`config.mk`:
```
export PLATFORM = ihp-sg13g2
export DESIGN_NAME = ram_stream_master
export DESIGN_NICKNAME = d
export VERILOG_FILES = /design/src/rtl/ram_stream_master_pkg.sv /design/src/rtl/ram_stream_master_byte_word_pack.sv /design/src/rtl/ram_stream_master.sv
export SDC_FILE = /design/constraint.sdc
export NUM_CORES = 1
export LEC_CHECK = 0
export BUFFER_PORTS_ARGS = -buffer_cell sg13g2_buf_2
export CAP_MARGIN = 30
export CORE_MARGIN = 20
export CORE_UTILIZATION = 29
export DETAILED_ROUTE_END_ITERATION = 7
export PLACE_DENSITY_LB_ADDON = 0.08
export REMOVE_ABC_BUFFERS = 1
export SLEW_MARGIN = 5
export SYNTH_ARGS = -nofsm -noshare
export SYNTH_HDL_FRONTEND = slang
export SYNTH_HIERARCHICAL = 1
export SYNTH_SLANG_ARGS = --single-unit
```
`constraint.sdc`:
```
create_clock -name clk -period 4.7 [get_ports clk]
set_clock_uncertainty 0.2 [all_clocks]
set_input_delay 0.47 -clock clk [delete_from_list [all_inputs] [get_ports clk]]
set_output_delay 0.47 -clock clk [all_outputs]
set_load 0.1 [all_outputs]
```
`src/rtl/ram_stream_master_pkg.sv`:
```
//------------------------------------------------------------------------------
// Module   : ram_stream_master_pkg
// Brief    : Shared state encoding, mode constants and default widths.
// Revision : 1.0 - initial release
//------------------------------------------------------------------------------
`default_nettype none

package ram_stream_master_pkg;

    localparam int DEF_ADDR_W = 12;
    localparam int DEF_CNT_W  = 13;

    localparam logic MODE_LOAD = 1'b0;
    localparam logic MODE_DUMP = 1'b1;

    typedef enum logic [3:0] {
        ST_IDLE    = 4'd0,
        ST_LD_HI   = 4'd1,
        ST_LD_LO   = 4'd2,
        ST_LD_WR   = 4'd3,
        ST_RD_REQ  = 4'd4,
        ST_RD_WAIT = 4'd5,
        ST_DP_HI   = 4'd6,
        ST_DP_LO   = 4'd7,
        ST_DONE    = 4'd8
    } state_t;

endpackage

`default_nettype wire

```
`src/rtl/ram_stream_master_byte_word_pack.sv`:
```
//------------------------------------------------------------------------------
// Module   : byte_word_pack
// Brief    : Byte<->word serializer: word register, byte select, checksum.
// Revision : 1.0 - initial release
//------------------------------------------------------------------------------
`default_nettype none

module byte_word_pack (
    input  logic        clk,
    input  logic        reset,
    input  logic        clr_sum,
    input  logic        wr_hi,
    input  logic        wr_lo,
    input  logic [7:0]  byte_in,
    input  logic        cap,
    input  logic [15:0] cap_data,
    input  logic        add_word,
    input  logic        sel_hi,
    output logic [15:0] word_next,
    output logic [7:0]  byte_out,
    output logic [15:0] sum
);

    logic [15:0] r_word;
    logic [15:0] r_sum;

    always_ff @(posedge clk) begin
        if (reset) begin
            r_word <= 16'h0000;
            r_sum  <= 16'h0000;
        end else begin
            if (wr_hi)
                r_word[15:8] <= byte_in;
            if (wr_lo)
                r_word[7:0] <= byte_in;
            if (cap)
                r_word <= cap_data;

            if (clr_sum)
                r_sum <= 16'h0000;
            else if (add_word)
                r_sum <= r_sum + r_word;
            else if (cap)
                r_sum <= r_sum + cap_data;
        end
    end

    // Word as it will be after this cycle's low-byte handshake, so the
    // write data register can be loaded on the same edge.
    always_comb begin
        word_next = r_word;
        if (wr_lo)
            word_next = {r_word[15:8], byte_in};
    end

    assign byte_out = sel_hi ? r_word[15:8] : r_word[7:0];
    assign sum      = r_sum;

endmodule

`default_nettype wire

```
`src/rtl/ram_stream_master.sv`:
```
//------------------------------------------------------------------------------
// Module   : ram_stream_master
// Brief    : Streams bytes into / out of a 4K x 16 synchronous RAM port.
// Revision : 1.0 - initial release
//------------------------------------------------------------------------------
`default_nettype none

module ram_stream_master
    import ram_stream_master_pkg::*;
#(
    parameter int ADDR_W = DEF_ADDR_W,
    parameter int CNT_W  = DEF_CNT_W
) (
    input  logic              clk,
    input  logic              reset,
    input  logic              start,
    input  logic              mode,
    input  logic [ADDR_W-1:0] base_addr,
    input  logic [CNT_W-1:0]  word_count,
    input  logic [7:0]        in_data,
    input  logic              in_valid,
    output logic              in_ready,
    output logic [7:0]        out_data,
    output logic              out_valid,
    input  logic              out_ready,
    output logic              busy,
    output logic              done,
    output logic [15:0]       checksum,
    output logic [ADDR_W-1:0] ram_address,
    output logic [15:0]       ram_din,
    input  logic [15:0]       ram_dout,
    output logic              ram_rnw,
    output logic              ram_cs_b
);

    state_t            r_state;
    state_t            w_next;
    logic [ADDR_W-1:0] r_addr;
    logic [CNT_W-1:0]  r_cnt;
    logic              r_cs_b;
    logic              r_rnw;
    logic [ADDR_W-1:0] r_ram_address;
    logic [15:0]       r_ram_din;

    logic              w_start_acc;
    logic              w_wr_hi;
    logic              w_wr_lo;
    logic              w_sel_hi;
    logic [ADDR_W-1:0] w_acc_addr;
    logic [15:0]       w_word_next;
    logic [7:0]        w_byte;

    always_ff @(posedge clk) begin
        if (reset)
            r_state <= ST_IDLE;
        else
            r_state <= w_next;
    end

    always_comb begin
        w_next = r_state;
        case (r_state)
            ST_IDLE: begin
                if (start) begin
                    if (word_count == '0)
                        w_next = ST_DONE;
                    else if (mode == MODE_LOAD)
                        w_next = ST_LD_HI;
                    else
                        w_next = ST_RD_REQ;
                end
            end
            ST_LD_HI:   if (in_valid) w_next = ST_LD_LO;
            ST_LD_LO:   if (in_valid) w_next = ST_LD_WR;
            ST_LD_WR:   w_next = (r_cnt == CNT_W'(1)) ? ST_DONE : ST_LD_HI;
            ST_RD_REQ:  w_next = ST_RD_WAIT;
            ST_RD_WAIT: w_next = ST_DP_HI;
            ST_DP_HI:   if (out_ready) w_next = ST_DP_LO;
            ST_DP_LO: begin
                if (out_ready)
                    w_next = (r_cnt == '0) ? ST_DONE : ST_RD_REQ;
            end
            ST_DONE:    w_next = ST_IDLE;
            default:    w_next = ST_IDLE;
        endcase
    end

    always_comb begin
        in_ready  = (r_state == ST_LD_HI) || (r_state == ST_LD_LO);
        out_valid = (r_state == ST_DP_HI) || (r_state == ST_DP_LO);
        busy      = (r_state != ST_IDLE) && (r_state != ST_DONE);
        done      = (r_state == ST_DONE);
        w_sel_hi  = (r_state == ST_DP_HI);
    end

    assign w_start_acc = (r_state == ST_IDLE) && start;
    assign w_wr_hi     = (r_state == ST_LD_HI) && in_valid;
    assign w_wr_lo     = (r_state == ST_LD_LO) && in_valid;
    // A read can be issued straight out of IDLE, before r_addr is loaded.
    assign w_acc_addr  = w_start_acc ? base_addr : r_addr;

    // RAM strobes are registered from the next state so they line up with
    // the LD_WR / RD_REQ cycles themselves.
    always_ff @(posedge clk) begin
        if (reset) begin
            r_addr        <= '0;
            r_cnt         <= '0;
            r_cs_b        <= 1'b1;
            r_rnw         <= 1'b1;
            r_ram_address <= '0;
            r_ram_din     <= 16'h0000;
        end else begin
            r_cs_b <= 1'b1;
            r_rnw  <= 1'b1;
            if (w_start_acc) begin
                r_addr <= base_addr;
                r_cnt  <= word_count;
            end
            if (w_next == ST_LD_WR) begin
                r_cs_b        <= 1'b0;
                r_rnw         <= 1'b0;
                r_ram_address <= w_acc_addr;
                r_ram_din     <= w_word_next;
            end
            if (w_next == ST_RD_REQ) begin
                r_cs_b        <= 1'b0;
                r_ram_address <= w_acc_addr;
            end
            if ((r_state == ST_LD_WR) || (r_state == ST_RD_WAIT)) begin
                r_addr <= r_addr + ADDR_W'(1);
                r_cnt  <= r_cnt - CNT_W'(1);
            end
        end
    end

    byte_word_pack u_pack (
        .clk       (clk),
        .reset     (reset),
        .clr_sum   (w_start_acc),
        .wr_hi     (w_wr_hi),
        .wr_lo     (w_wr_lo),
        .byte_in   (in_data),
        .cap       (r_state == ST_RD_WAIT),
        .cap_data  (ram_dout),
        .add_word  (r_state == ST_LD_WR),
        .sel_hi    (w_sel_hi),
        .word_next (w_word_next),
        .byte_out  (w_byte),
        .sum       (checksum)
    );

    assign out_data    = out_valid ? w_byte : 8'h00;
    assign ram_cs_b    = r_cs_b;
    assign ram_rnw     = r_rnw;
    assign ram_address = r_ram_address;
    assign ram_din     = r_ram_din;

endmodule

`default_nettype wire

```
# Word level (Yosys, flattened, before mapping)
# Index checks and enable logic that the tools add are counted.
op_classes:
  n_addsub: 4
  reduce_logical: 17
  muxes: 26
  n_eq_ne: 12
op_table:
  columns: ["operator", "count"]
  rows:
  - ["$mux 12", 4]
  - ["$mux 16", 3]
  - ["$mux 8", 5]
  - ["$add 16x16->16", 2]
  - ["$mux 4", 8]
  - ["$pmux 4 s8", 1]
  - ["$logic_not 13->1", 2]
  - ["$mux 13", 2]
  - ["$eq 4x3->1 const B", 5]
  - ["$eq 13x1->1 const B", 1]
  - ["$sub 13x1->13 const B", 1]
  - ["$add 12x1->12 const B", 1]
  - ["$eq 4x2->1 const B", 3]
  - ["$reduce_bool 2->1", 5]
  - ["$eq 4x1->1 const B", 1]
  - ["$eq 4x4->1 const B", 1]
  - ["$logic_and 1x1->1", 4]
  - ["$logic_not 4->1", 1]
  - ["$ne 4x4->1 const B", 1]
  - ["$reduce_bool 4->1", 1]
  - ["$logic_or 1x1->1", 3]
  - ["$mux 3", 1]
  - ["$mux 1", 2]
  - ["$reduce_or 2->1", 1]
word_totals:
  output_inout_bits: 58
  reg_bits: 91

# Longest topological paths before layout
# Gate-level depths: netlist (run 1).
logic_depth:
  ltp_word: 7
  ltp_mapped: 15
  depth_no_buf: 13

# Hierarchy
# Netlist (run 1), hierarchy kept.
by_module_without_submodules:
  columns: ["mod", "n_inst", "seq_area_each_um2", "cells_per_inst", "area_each_um2"]
  rows:
  - ["ram_stream_master", 1, 2890.3, 394, 6017.9]
  - ["byte_word_pack", 1, 1567.6, 329, 4595.6]

# Worst setup path before layout (run 1)
# No wires, ideal clock.
synth_timing:
  path_type: "register -> register"
  startpoint: "reg r_state[2]"
  endpoint: "reg u_pack.r_sum[14] (netlist: u_pack/sum[14])"
  stages_incl_launch_ff: 15
  arrival_time_ps: 2169
  setup_time_ps: 124
  synth_period_minus_slack_ps: 2493
  path_slack_ps: 2207
  path_buffers: 1
  t_required_ps: 4376
  cell_sequence: "dfrbpq_1 nor2_2 and3_1 buf_16 mux2_2 nand2_1 a221oi_1 a22oi_1 o21ai_1 a221oi_1 or4_1 and3_1 nor2_2 mux2_1 or4_1"
synth_between:
  elab_chain_len: 3
  word_cells_on_any_way: 7
  cone_classes: "eq/ne (2); mux (1); reduce/logical (4)"
synth_rtl:
  columns: ["item", "line", "text"]
  rows:
  - ["start, declared", "ram_stream_master.sv:36", "state_t r_state;"]
  - ["start signal, assigned", "ram_stream_master.sv:57", "r_state <= w_next;"]
  - ["$logic_not 4->1", "ram_stream_master.sv:96", "assign w_start_acc = (r_state == ST_IDLE) && start;"]
  - ["$logic_and 1x1->1", "ram_stream_master.sv:96", null]
  - ["$reduce_or 2->1 (no source line)", null, null]
  - ["end signal, assigned", "ram_stream_master_byte_word_pack.sv:42", "r_sum <= r_sum + r_word;"]
  - ["end signal, assigned", "ram_stream_master_byte_word_pack.sv:44", "r_sum <= r_sum + cap_data;"]
  - ["end, declared", "ram_stream_master_byte_word_pack.sv:25", "logic [15:0] r_sum;"]
# Parallel ways exist; a longest one is shown, timed or not.
# A chain may end at the register's enable or synchronous reset.

# Worst setup path after layout (run 1)
# Same ends and word-level chain as after synthesis.

==> results of run 1 <==
flip-flops by register name (all words and copies together), names as in the netlist:
name / cells
r_addr: 12
r_cnt: 13
r_state: 4
ram_address: 12
ram_cs_b: 1
ram_din: 16
ram_rnw: 1
u_pack/r_word: 16
u_pack/sum: 16
worst max-delay path by stage:
stage	startpoint	to	slack [ns]	depth (start not counted)
2_1_floorplan	r_state[2]$_SDFF_PP0_	u_pack/sum[14]$_SDFFE_PP0P_	1.94	13
3_3_place_gp	r_state[2]$_SDFF_PP0_	u_pack/sum[14]$_SDFFE_PP0P_	1.69	15
3_5_place_dp	r_state[2]$_SDFF_PP0_	u_pack/sum[14]$_SDFFE_PP0P_	1.61	15
4_1_cts	r_state[2]$_SDFF_PP0_	u_pack/sum[14]$_SDFFE_PP0P_	1.58	15
5_1_grt	r_state[2]$_SDFF_PP0_	u_pack/sum[14]$_SDFFE_PP0P_	1.31	15
6_report	r_state[2]$_SDFF_PP0_	u_pack/sum[14]$_SDFFE_PP0P_	1.61	15
placed cells by master (no fill, tap or decap), types with 7 or more instances in the layout:
master	n
dfrbpq_1	91
xnor2_1	18
mux2_1	42
nor2_1	83
nand2b_1	21
or2_1	7
buf_16	16
nand4_1	7
a21oi_1	81
nand3_1	15
and2_1	23
a221oi_1	12
nor4_1	7
inv_1	22
buf_2	112
a22oi_1	18
nand2_1	97
nor3_1	21
nor2b_1	35
buf_1	51
o21ai_1	35
tiehi	91
cells by family after synthesis:
family,share of synthesized area
buffers and inverters,0.0523
xor gates and xnor gates,0.0301
and+or+nand+nor,0.274
other,0.00137
AOI/OAI and AO/OA,0.143
muxes,0.0793
DFF,0.420
area by class of cell:
class	count	share of cell area
multi-input combinational	563	0.431
sequential	91	0.344
timing repair buffer	163	0.107
clock buffer	17	0.0578
tie	91	0.0509
inverter	18	0.00797
clock inverter	5	0.00210
critical path, cell delays in order, from the launching register on:
cell	delay, ns
dfrbpq_1	0.23
nor2_2	0.14
and3_1	0.21
buf_1	0.22
buf_1	0.17
mux2_2	0.17
nand2_1	0.08
a221oi_1	0.19
a22oi_1	0.15
o21ai_1	0.22
a22oi_1	0.23
a21o_2	0.21
and3_1	0.11
nor2_2	0.08
mux2_1	0.17
or4_1	0.20
metrics by stage:
stage                     setup WS (ns)  instance area (µm²)  total power, µW  hold slack, ns
final                              1.61                13000             2280          0.0971
after floorplan                    1.94                10800             1400          0.0818
after global placement             1.69                12200             1530          0.0891
after global routing               1.31                13000             2380           0.109
after CTS                          1.58                13000             2300          0.0989
after detailed placement           1.61                12200             1520          0.0900
routing by layer:
metal   global-route usage  up-vias  share of wire
Metal1                   -     2899              -
Metal4                   0        0          0.013
Metal2               0.157     2401           0.53
Metal5                   0        -              0
Metal3               0.104       54           0.46
where the power goes:
group | switching [µW] | internal [µW]
Combinational | 236 | 129
Sequential | 29.6 | 1120
Clock | 252 | 513
==> summary.txt, run 1 <==
Status
  – Status: finished with violations
  – Violated checks: fanout limit

Synthesis
  – Main synth FF type: dfrbpq_1
  – Synth warnings: 4
  – Top post-synthesis cells by count: nand2_1 (97), dfrbpq_1 (91), nor2_1 (83), a21oi_1 (81), mux2_1 (42)
  – Cell variety after synth: 38
  – Synth area leaders: dfrbpq_1 (42%), mux2_1 (7.2%), a21oi_1 (6.9%), nand2_1 (6.6%), nor2_1 (5.7%)
  – Area leader, netlist: dfrbpq_1
  – Most frequent cell after synthesis: nand2_1
  – Avg Cell Area, Syn: 14.7 µm²
  – Syn Inst Count: 723
  – Cell Area, Synth: ~0.011 mm²
  – Post-synth top area share: 0.420
  – Post-synthesis register bit count: just over 90
  – Register area share after synthesis: 0.420

STA
  – Setup TNS: 0 ns
  – Fin crit share: 0.657
  – Fmax: 324 MHz
  – RSZ-0062 raised after global routing: false
  – Slew HR: 0.763
  – Final Hold Viols: 0
  – Pins over their slew limit: 0
  – Slew at the pin closest to its max-slew limit: roughly 0.59 ns
  – Pins over their fanout limit: 1
  – Fin crit period: ~3.1 ns
  – Setup Viol. Count Final: 0

Clock tree
  – Post-CTS Hold Buffers: 0
  – # Post-CTS Setup Buffers: 0
  – Clock root cell: buf_8
  – Clock H-tree levels: 4
  – Clk slew on worst S/H paths: 0.03 ns
  – Clock buffer count from CTS: 17
  – CTS resizes: 0
  – Clock sink total: 91
  – Clock Latency Late Sink: 0.31 ns
  – CTS tree: built
  – CTS Buffer Depth: 2

Min path
  – HP Class: reg -> reg
  – Hold path depth: 2
  – Hold worst-path end: ram_din[12]$_SDFFE_PP0P_
  – Hold Startpoint: ram_din[12]$_SDFFE_PP0P_

Setup path
  – Worst EP required: between 4 and 5 ns
  – CP Capture Type: flop
  – Flop-to-flop setup slack: roughly 1.6 ns
  – Reg-to-reg endpoint: u_pack/sum[14]$_SDFFE_PP0P_
  – CP startpoint kind: flop
  – CP arrival: 3.07 ns
  – FF-to-FF Start: r_state[2]$_SDFF_PP0_
  – Setup CP Type: reg -> reg
  – R2R cell count: 15
  – CP Max Fanout: 8

Run
  – Maxcap violations: 0

Placed design
  – Final RePlAce weighted congestion: 0.549
  – Dpl hpwl: 20800 µm
  – Number of port buffers: 112
  – Inst Count DP: 926

Routing
  – DRT iter0 DRCs: 258
  – Antenna viol nets, final: 0
  – WL per Instance: 27.0 µm
  – Metal2 WL: 13600 µm
  – DR WL Metal4: 335 µm
  – Drt first pass iters: 4
  – Vias: 5354
  – DRT Wirelength: 25600 µm
  – Via density: 5.65
  – Metal3 WL: 11700 µm
  – DRC: 0

Cells and area
  – Area of the multi-input gates: 0.00559 mm²
  – Sequential cell area: about 0.0045 mm²
  – Nets@finish: 1000
  – Final Util: 0.367
  – Post-route insts no fill: 948
  – Area grow syn2layout: 22.2%
  – Fill cells: approximately 2400
  – Share of layout cells above drive strength 1: 0.149
  – Antenna cells: 0

Floorplanning
  – Chip width: 231 µm
  – Core area: 0.0354 mm²
  – Die area: approximately 0.054 mm²
  – FP Rows: 49
  – Die Y: 231 µm
  – I/O pins: about 110
  – Initial core utilization: 0.300
  – Tap cells: 0

Global routing
  – Vias in the first global route: about 5600
  – GRT Total Usage: 0.0640
  – Largest net degree at the start of global routing: 17
  – First-pass GRT wire length: 38900 µm
  – Initial antenna violation count: 0
  – GRT overflow: 0

Pwr
  – Power Density: approximately 180 mW/mm²
  – Leak: 1.44 µW
  – Worst IR Drop VDD: 2.16 mV
Note: power is estimated with default switching activity, not from simulation.
==> run 2: changes to the inputs <==
ABC_AREA = 1   (was default)
clock period = 3 ns   (was 4.7 ns; I/O delays follow)
==> summary.txt, run 2 <==
Clock tree
  – CTS Buffer Depth: 2 (unchanged)
  – # Post-CTS Setup Buffers: 0 (unchanged)
  – Clock Latency Late Sink: 0.30 ns (about the same)
  – Clk slew on worst S/H paths: 0.03 ns (about the same)
  – Clock buffer count from CTS: 17 (unchanged)
  – Clock root cell: buf_8
  – CTS tree: built
  – Clock H-tree levels: 4 (unchanged)
  – Clock sink total: 91 (unchanged)

Global routing
  – Largest net degree at the start of global routing: 17 (unchanged)
  – GRT Total Usage: 0.0634 (-0.000592)
  – First-pass GRT wire length: 37000 µm (-5.1%)
  – Vias in the first global route: 5546 (-1.5%)
  – Initial antenna violation count: 0 (unchanged)
  – GRT overflow: 0 (unchanged)

Floorplanning
  – FP Rows: 49 (unchanged)
  – I/O pins: 113 (unchanged)
  – Tap cells: 0 (unchanged)
  – Chip width: 228 µm (-1.3%)
  – Die area: 0.0521 mm² (-2.6%)
  – Initial core utilization: 0.296 (-0.00439)
  – Die Y: 228 µm (-1.3%)
  – Core area: 0.0348 mm² (-1.8%)

Placed design
  – Dpl hpwl: 20000 µm (-3.7%)
  – Final RePlAce weighted congestion: 0.518 (-5.6%)
  – Number of port buffers: 112 (unchanged)

Synthesis
  – Register area share after synthesis: 0.434 (+0.0139)
  – Cell Area, Synth: 0.0103 mm² (-3.2%)
  – Main synth FF type: dfrbpq_1
  – Area leader, netlist: dfrbpq_1
  – Avg Cell Area, Syn: 13.5 µm² (-8.2%)
  – Post-synthesis register bit count: 91 (unchanged)
  – Top post-synthesis cells by count: nand2_1 (109), dfrbpq_1 (91), inv_1 (88), o21ai_1 (81), a21oi_1 (80)
  – Syn Inst Count: 762 (+5.4%)
  – Most frequent cell after synthesis: nand2_1
  – Post-synth top area share: 0.434 (+0.0139)
  – Cell variety after synth: 36 (-5.3%)
  – Synth area leaders: dfrbpq_1 (43%), nand2_1 (7.7%), o21ai_1 (7.2%), a21oi_1 (7.1%), inv_1 (4.7%)
  – Synth warnings: 4 (unchanged)

Routing
  – WL per Instance: 24.2 µm (-10%)
  – Via density: 5.26 (-6.9%)
  – DRT Wirelength: 24300 µm (-5.0%)
  – DRC: 0 (unchanged)
  – Antenna viol nets, final: 0 (unchanged)
  – DRT iter0 DRCs: 211 (-18%)
  – Drt first pass iters: 4 (unchanged)
  – Vias: 5281 (-1.4%)

Cells and area
  – Antenna cells: 0 (unchanged)
  – Nets@finish: 1056 (+5.6%)
  – Most frequent cells in the layout: buf_2 (113), nand2_1 (109), inv_1 (93), dfrbpq_1 (91), tiehi (91)
  – Share of layout cells above drive strength 1: 0.172 (+0.0236)
  – Most common cell after layout, fill and taps aside: buf_2
  – Area grow syn2layout: 25.4%

STA
  – Setup TNS: 0 ns (unchanged)
  – Pins over their slew limit: 0 (unchanged)
  – Slew at the pin closest to its max-slew limit: 0.405 ns (-0.190 ns)
  – Fin crit period: 2.61 ns (-0.482 ns)
  – RSZ-0062 raised after global routing: false
  – Slew HR: 0.838 (+0.0756)
  – Fmax: 384 MHz (+18%)
  – Setup Viol. Count Final: 0 (unchanged)
  – Fin crit share: 0.869 (+0.212)
  – Pins over their fanout limit: 1 (unchanged)
  – Final Hold Viols: 0 (unchanged)

Pwr
  – Leak: 1.41 µW (-2.4%)
  – Total power: 3720 µW (+63%)
  – Worst IR Drop VDD: 5.58 mV (+160%)
  – Power Density: 289 mW/mm² (+65%)

Setup path
  – Crit-path slowest cell: nor2_1
  – Largest delay share family, worst path: simple AND/OR/NAND/NOR gates
  – Setup CP Type: reg -> reg
  – CP startpoint kind: flop
  – Worst EP required: 2.98 ns (-1.70 ns)
  – Most common cell type on the critical path: nand2_2
  – CP peak stage delay: 0.21 ns (-0.02 ns)
  – CP arrival: 2.59 ns (-0.48 ns)
  – WP buf/inv: 3 (+1)
  – Crit path cell chain: nor2_1 -> inv_1 -> nor2_1 -> buf_1 -> buf_1 -> nor2_1 -> a21oi_1 -> xor2_1 -> nand2_2 -> nand3_1 -> nand3_1 -> nand2_2 -> nand2_2 -> nand2_2 -> nand3_1 -> nand2_2 -> nand3_1 -> nand2_2 -> nand3_1 -> nand2_2 -> a21oi_2
  – CP Max Fanout: 8 (unchanged)
  – Flop-to-flop setup slack: 0.39 ns (-1.22 ns)
  – CP Capture Type: flop

Min path
  – HP Class: in -> reg

Status
  – Violated checks: fanout limit
  – Status: finished with violations

Run
  – Maxcap violations: 0 (unchanged)
## run 2: cell types whose count changed in the layout (fill, tap and decap cells not counted), moves of 25 or more
cell | previous run | this run
nand2_2 | 0 | 26
mux2_1 | 42 | 4
nand3_1 | 15 | 40
inv_1 | 22 | 93
o21ai_1 | 35 | 81
## run 2: cell type report
cell class	count	area, µm²
clock buffers	17	749
multi-input cells	538	4940
clock inverters	5	27.2
repair buffers	172	1550
inverters	90	497
flip-flops and latches	91	4460
tie cells	91	660
fillers	2349	21900
## run 2: power breakdown
group	internal, µW	switching (µW)
Combinational	214	476
Sequential	1790	50.1
Clock	803	390
## run 2: stage by stage
step           std cells  instance area, µm²  hold WS, ns  setup slack [ns]   util
3_3_place_gp         971               11900        0.102             0.434  0.343
4_1_cts             1003               12900     0.000499             0.359  0.370
3_5_place_dp         971               11900        0.106             0.367  0.343
5_1_grt             1004               12900       0.0157            0.0942  0.371
6_report            1004               12900       0.0330             0.393  0.371
2_1_floorplan        810               10600       0.0780             0.155      -
## run 2: metal layers
metal | share of wire | wire length, µm | vias up | GRT usage
Metal5 | 0 | 0 | - | 0
Metal4 | 0.013 | 306 | 0 | 0
Metal3 | 0.47 | 11400 | 38 | 0.109
Metal2 | 0.52 | 12600 | 2299 | 0.149
Metal1 | - | - | 2944 | -
## run 2: path summary, 6_finish.rpt
kind | from | end | cells past startpoint
setup / recovery | r_state[2]$_SDFF_PP0_ | u_pack/sum[14]$_SDFFE_PP0P_ | 21
hold / removal | mode | r_state[2]$_SDFF_PP0_ | 3
setup reg to reg | r_state[2]$_SDFF_PP0_ | u_pack/sum[14]$_SDFFE_PP0P_ | 21
hold reg to reg | u_pack/r_word[14]$_SDFFE_PP0P_ | ram_din[14]$_SDFFE_PP0P_ | 2
## run 2: worst register-to-register path: stages (launching register included)
cell,delay (ns)
dfrbpq_1,0.18
nor2_1,0.13
inv_1,0.06
nor2_1,0.21
buf_1,0.19
buf_1,0.21
nor2_1,0.08
a21oi_1,0.12
xor2_1,0.19
nand2_2,0.09
nand3_1,0.06
nand3_1,0.12
nand2_2,0.06
nand2_2,0.05
nand2_2,0.03
nand3_1,0.10
nand2_2,0.05
nand3_1,0.12
nand2_2,0.06
nand3_1,0.08
nand2_2,0.05
a21oi_2,0.05
## run 2: cells by family (layout without fill, tap and decap cells)
| family | Yosys count | in the layout | synth area share |
|---|---|---|---|
| and+or+nand+nor | 319 | 319 | 0.259 |
| AOI/OAI and AO/OA | 189 | 189 | 0.176 |
| buffers and inverters | 131 | 284 | 0.0839 |
| DFF | 91 | 91 | 0.434 |
| xor gates and xnor gates | 23 | 23 | 0.0325 |
| muxes | 7 | 7 | 0.0129 |
| other | 2 | 91 | 0.00141 |
## run 2: timing repair
| item | in CTS | in global routing |
|---|---|---|
| endpoints found under the hold margin | 12 | 1 |
| endpoints found under the setup margin | 0 | 0 |
| hold buffers | 10 | 1 |
| resized for setup | 0 | 0 |
==> run 3: changes to the inputs <==
CTS_BUF_LIST = sg13g2_buf_2   (was default)
clock period = 2.6 ns   (was 3 ns; I/O delays follow)
==> summary.txt, run 3 (synthesized netlist as in run 2, its figures left out) <==
Pwr
  – Leak: 1.40 µW (-0.83%)
  – Comb pwr share: 0.248 (+0.063)
  – Net Switching: 942 µW (+2.8%)
  – Worst IR Drop VDD: 2.75 mV (-51%)
  – Sequential group share of total power: 0.616 (+0.122)
  – Sw Share: 0.277 (+0.0307)
  – Clock power frac: 0.136 (-0.185)
  – Power Density: 258 mW/mm² (-11%)
  – Total power: 3400 µW (-8.6%)
  – Internal Pwr Total: 2460 µW (-12%)

Placed design
  – Post-place setup slack: 0.109 ns (-0.257 ns)
  – Dpl hpwl: 20300 µm (+1.4%)
  – Inst Count DP: 974 (+0.31%)
  – Number of port buffers: 112 (unchanged)
  – Final RePlAce weighted congestion: 0.519 (+0.14%)

Clock tree
  – Clock Latency Late Sink: 0.37 ns (+0.07 ns)
  – CTS Buffer Depth: 2 (unchanged)
  – CTS tree: built
  – Clock sink total: 91 (unchanged)
  – Clock H-tree levels: 4 (unchanged)
  – Clock root cell: buf_2
  – Clock buffer count from CTS: 17 (unchanged)
  – Clk slew on worst S/H paths: 0.09 ns (+0.06 ns)

Cells and area
  – Most common cell after layout, fill and taps aside: buf_2
  – Antenna cells: 0 (unchanged)
  – Post-route insts no fill: 1051 (+4.7%)
  – Final Util: 0.379 (+0.00872)
  – Area grow syn2layout: 28.4%
  – Fill cells: 2319 (-1.3%)
  – Nets@finish: 1103 (+4.5%)
  – Sequential cell area: 0.00446 mm² (about the same)
  – Most frequent cells in the layout: buf_2 (126), nand2_1 (109), inv_1 (93), tiehi (91), dfrbpq_1 (90)
  – Area of the multi-input gates: 0.00495 mm² (+0.26%)
  – Share of layout cells above drive strength 1: 0.169 (-0.00295)

Setup path
  – FF-to-FF Start: r_state[1]$_SDFF_PP0_
  – Flop-to-flop setup slack: 0.24 ns (-0.16 ns)
  – CP peak stage delay: 0.22 ns (about the same)
  – Most common cell type on the critical path: nand2_2
  – CP Max Fanout: 8 (unchanged)
  – Crit-path slowest cell: dfrbpq_1
  – CP startpoint kind: flop
  – Crit path cell chain: nand2_1 -> nor2_2 -> buf_8 -> buf_1 -> buf_1 -> a21oi_1 -> xor2_1 -> nand2_2 -> nand3_1 -> nand3_1 -> nand2_2 -> nand2_2 -> nand2_2 -> nand3_1 -> nand2_2 -> nand3_1 -> nand2_2 -> nand3_1 -> nand2_2 -> a21oi_2
  – CP Capture Type: flop
  – Setup CP Type: reg -> reg
  – Reg-to-reg endpoint: u_pack/sum[14]$_SDFFE_PP0P_
  – CP arrival: 2.43 ns (-0.16 ns)
  – Worst EP required: 2.67 ns (-0.31 ns)
  – R2R cell count: 20 (-4.8%)

STA
  – Slew HR: 0.860 (+0.0214)
  – Fin crit period: 2.36 ns (-0.245 ns)
  – Setup Viol. Count Final: 0 (unchanged)
  – Slew at the pin closest to its max-slew limit: 0.352 ns (-0.0535 ns)
  – Final WS setup: 0.237 ns (-0.155 ns)
  – Fin crit share: 0.909 (+0.0396)
  – Fmax: 423 MHz (+10%)
  – Pins over their fanout limit: 1 (unchanged)
  – Pins over their slew limit: 0 (unchanged)
  – Final Hold Viols: 0 (unchanged)

Floorplanning
  – Chip width: 228 µm (unchanged)
  – Die Y: 228 µm (unchanged)
  – I/O pins: 113 (unchanged)
  – Die area: 0.0521 mm² (unchanged)
  – Core area: 0.0348 mm² (unchanged)
  – Initial core utilization: 0.296 (unchanged)
  – Tap cells: 0 (unchanged)
  – FP Rows: 49 (unchanged)

Global routing
  – GRT overflow: 0 (unchanged)
  – GRT Total Usage: 0.0651 (+0.00168)
  – Initial antenna violation count: 0 (unchanged)
  – Largest net degree at the start of global routing: 17 (unchanged)
  – Vias in the first global route: 5668 (+2.2%)
  – First-pass GRT wire length: 37900 µm (+2.6%)

Routing
  – Drt first pass iters: 4 (unchanged)
  – Antenna viol nets, final: 0 (unchanged)
  – DRC: 0 (unchanged)
  – WL per Instance: 23.8 µm (-1.8%)
  – Via density: 5.11 (-2.9%)
  – DRT iter0 DRCs: 181 (-14%)
  – Vias: 5369 (+1.7%)
  – DRT Wirelength: 25000 µm (+2.7%)

Min path
  – Hold path depth: 4 (+1)
  – HP Class: in -> reg
  – Hold worst-path end: ram_din[2]$_SDFFE_PP0P_
  – Hold Startpoint: in_valid

Status
  – Status: finished with violations
  – Violated checks: fanout limit

Run
  – Maxcap violations: 0 (unchanged)
## run 3: area by class of cell
| cell class | instances | share of cell area |
|---|---|---|
| multi-input cells | 538 | 0.376 |
| tie cells | 91 | 0.0501 |
| inverters | 90 | 0.0377 |
| clock inverters | 5 | 0.00206 |
| clock buffers | 17 | 0.0117 |
| repair buffers | 219 | 0.185 |
| flip-flops and latches | 91 | 0.338 |
## run 3: what timing repair did
action                                 in CTS  in global routing
resized for setup                           0                  6
setup endpoints to repair                   0                  4
setup buffers                               0                  2
endpoints found under the hold margin      58                  1
hold buffers                               52                  1
## run 3: how the worst max path moves through the flow
stage	from	to	slack (ns)	cells after the start
floorplan	r_state[2]$_SDFF_PP0_	u_pack/sum[14]$_SDFFE_PP0P_	-0.24	25
global placement	r_state[2]$_SDFF_PP0_	u_pack/sum[14]$_SDFFE_PP0P_	0.15	27
detailed placement	r_state[2]$_SDFF_PP0_	u_pack/sum[14]$_SDFFE_PP0P_	0.11	26
CTS	r_state[2]$_SDFF_PP0_	u_pack/sum[14]$_SDFFE_PP0P_	0.10	26
global route	r_state[3]$_SDFF_PP0_	u_pack/sum[14]$_SDFFE_PP0P_	-0.01	27
finish	r_state[1]$_SDFF_PP0_	u_pack/sum[14]$_SDFFE_PP0P_	0.24	20
## run 3: through the flow
step	TNS (ns)	instance area [µm²]	hold slack [ns]
final	0	13200	0.0300
after global routing	-0.0124	13200	0.0103
after CTS	0	13100	0.00175
after detailed placement	0	12100	0.109
after global placement	0	12100	0.103
after floorplan	-0.778	10600	0.0780
## run 3: metal layers
metal / wire length [µm] / GRT usage
Metal4: 326 / 0.00136
Metal2: 13200 / 0.159
Metal3: 11400 / 0.106
Metal5: 0 / 0
## run 3: worst max-delay path: cells and delay by family, from the launching register on
family	cells	cell delay (ns)
xor+xnor	1	0.15
compound gates	2	0.19
buf+inv	3	0.41
simple gates	14	1.09
flops	1	0.22
## run 3: power by group through the flow
stage | clock, µW | combinational [µW] | sequential [µW]
floorplan | 0 | 403 | 2310
global placement | 0 | 800 | 2140
detailed placement | 0 | 797 | 2140
CTS | 492 | 851 | 2090
global route | 547 | 933 | 2100
finish | 462 | 845 | 2100
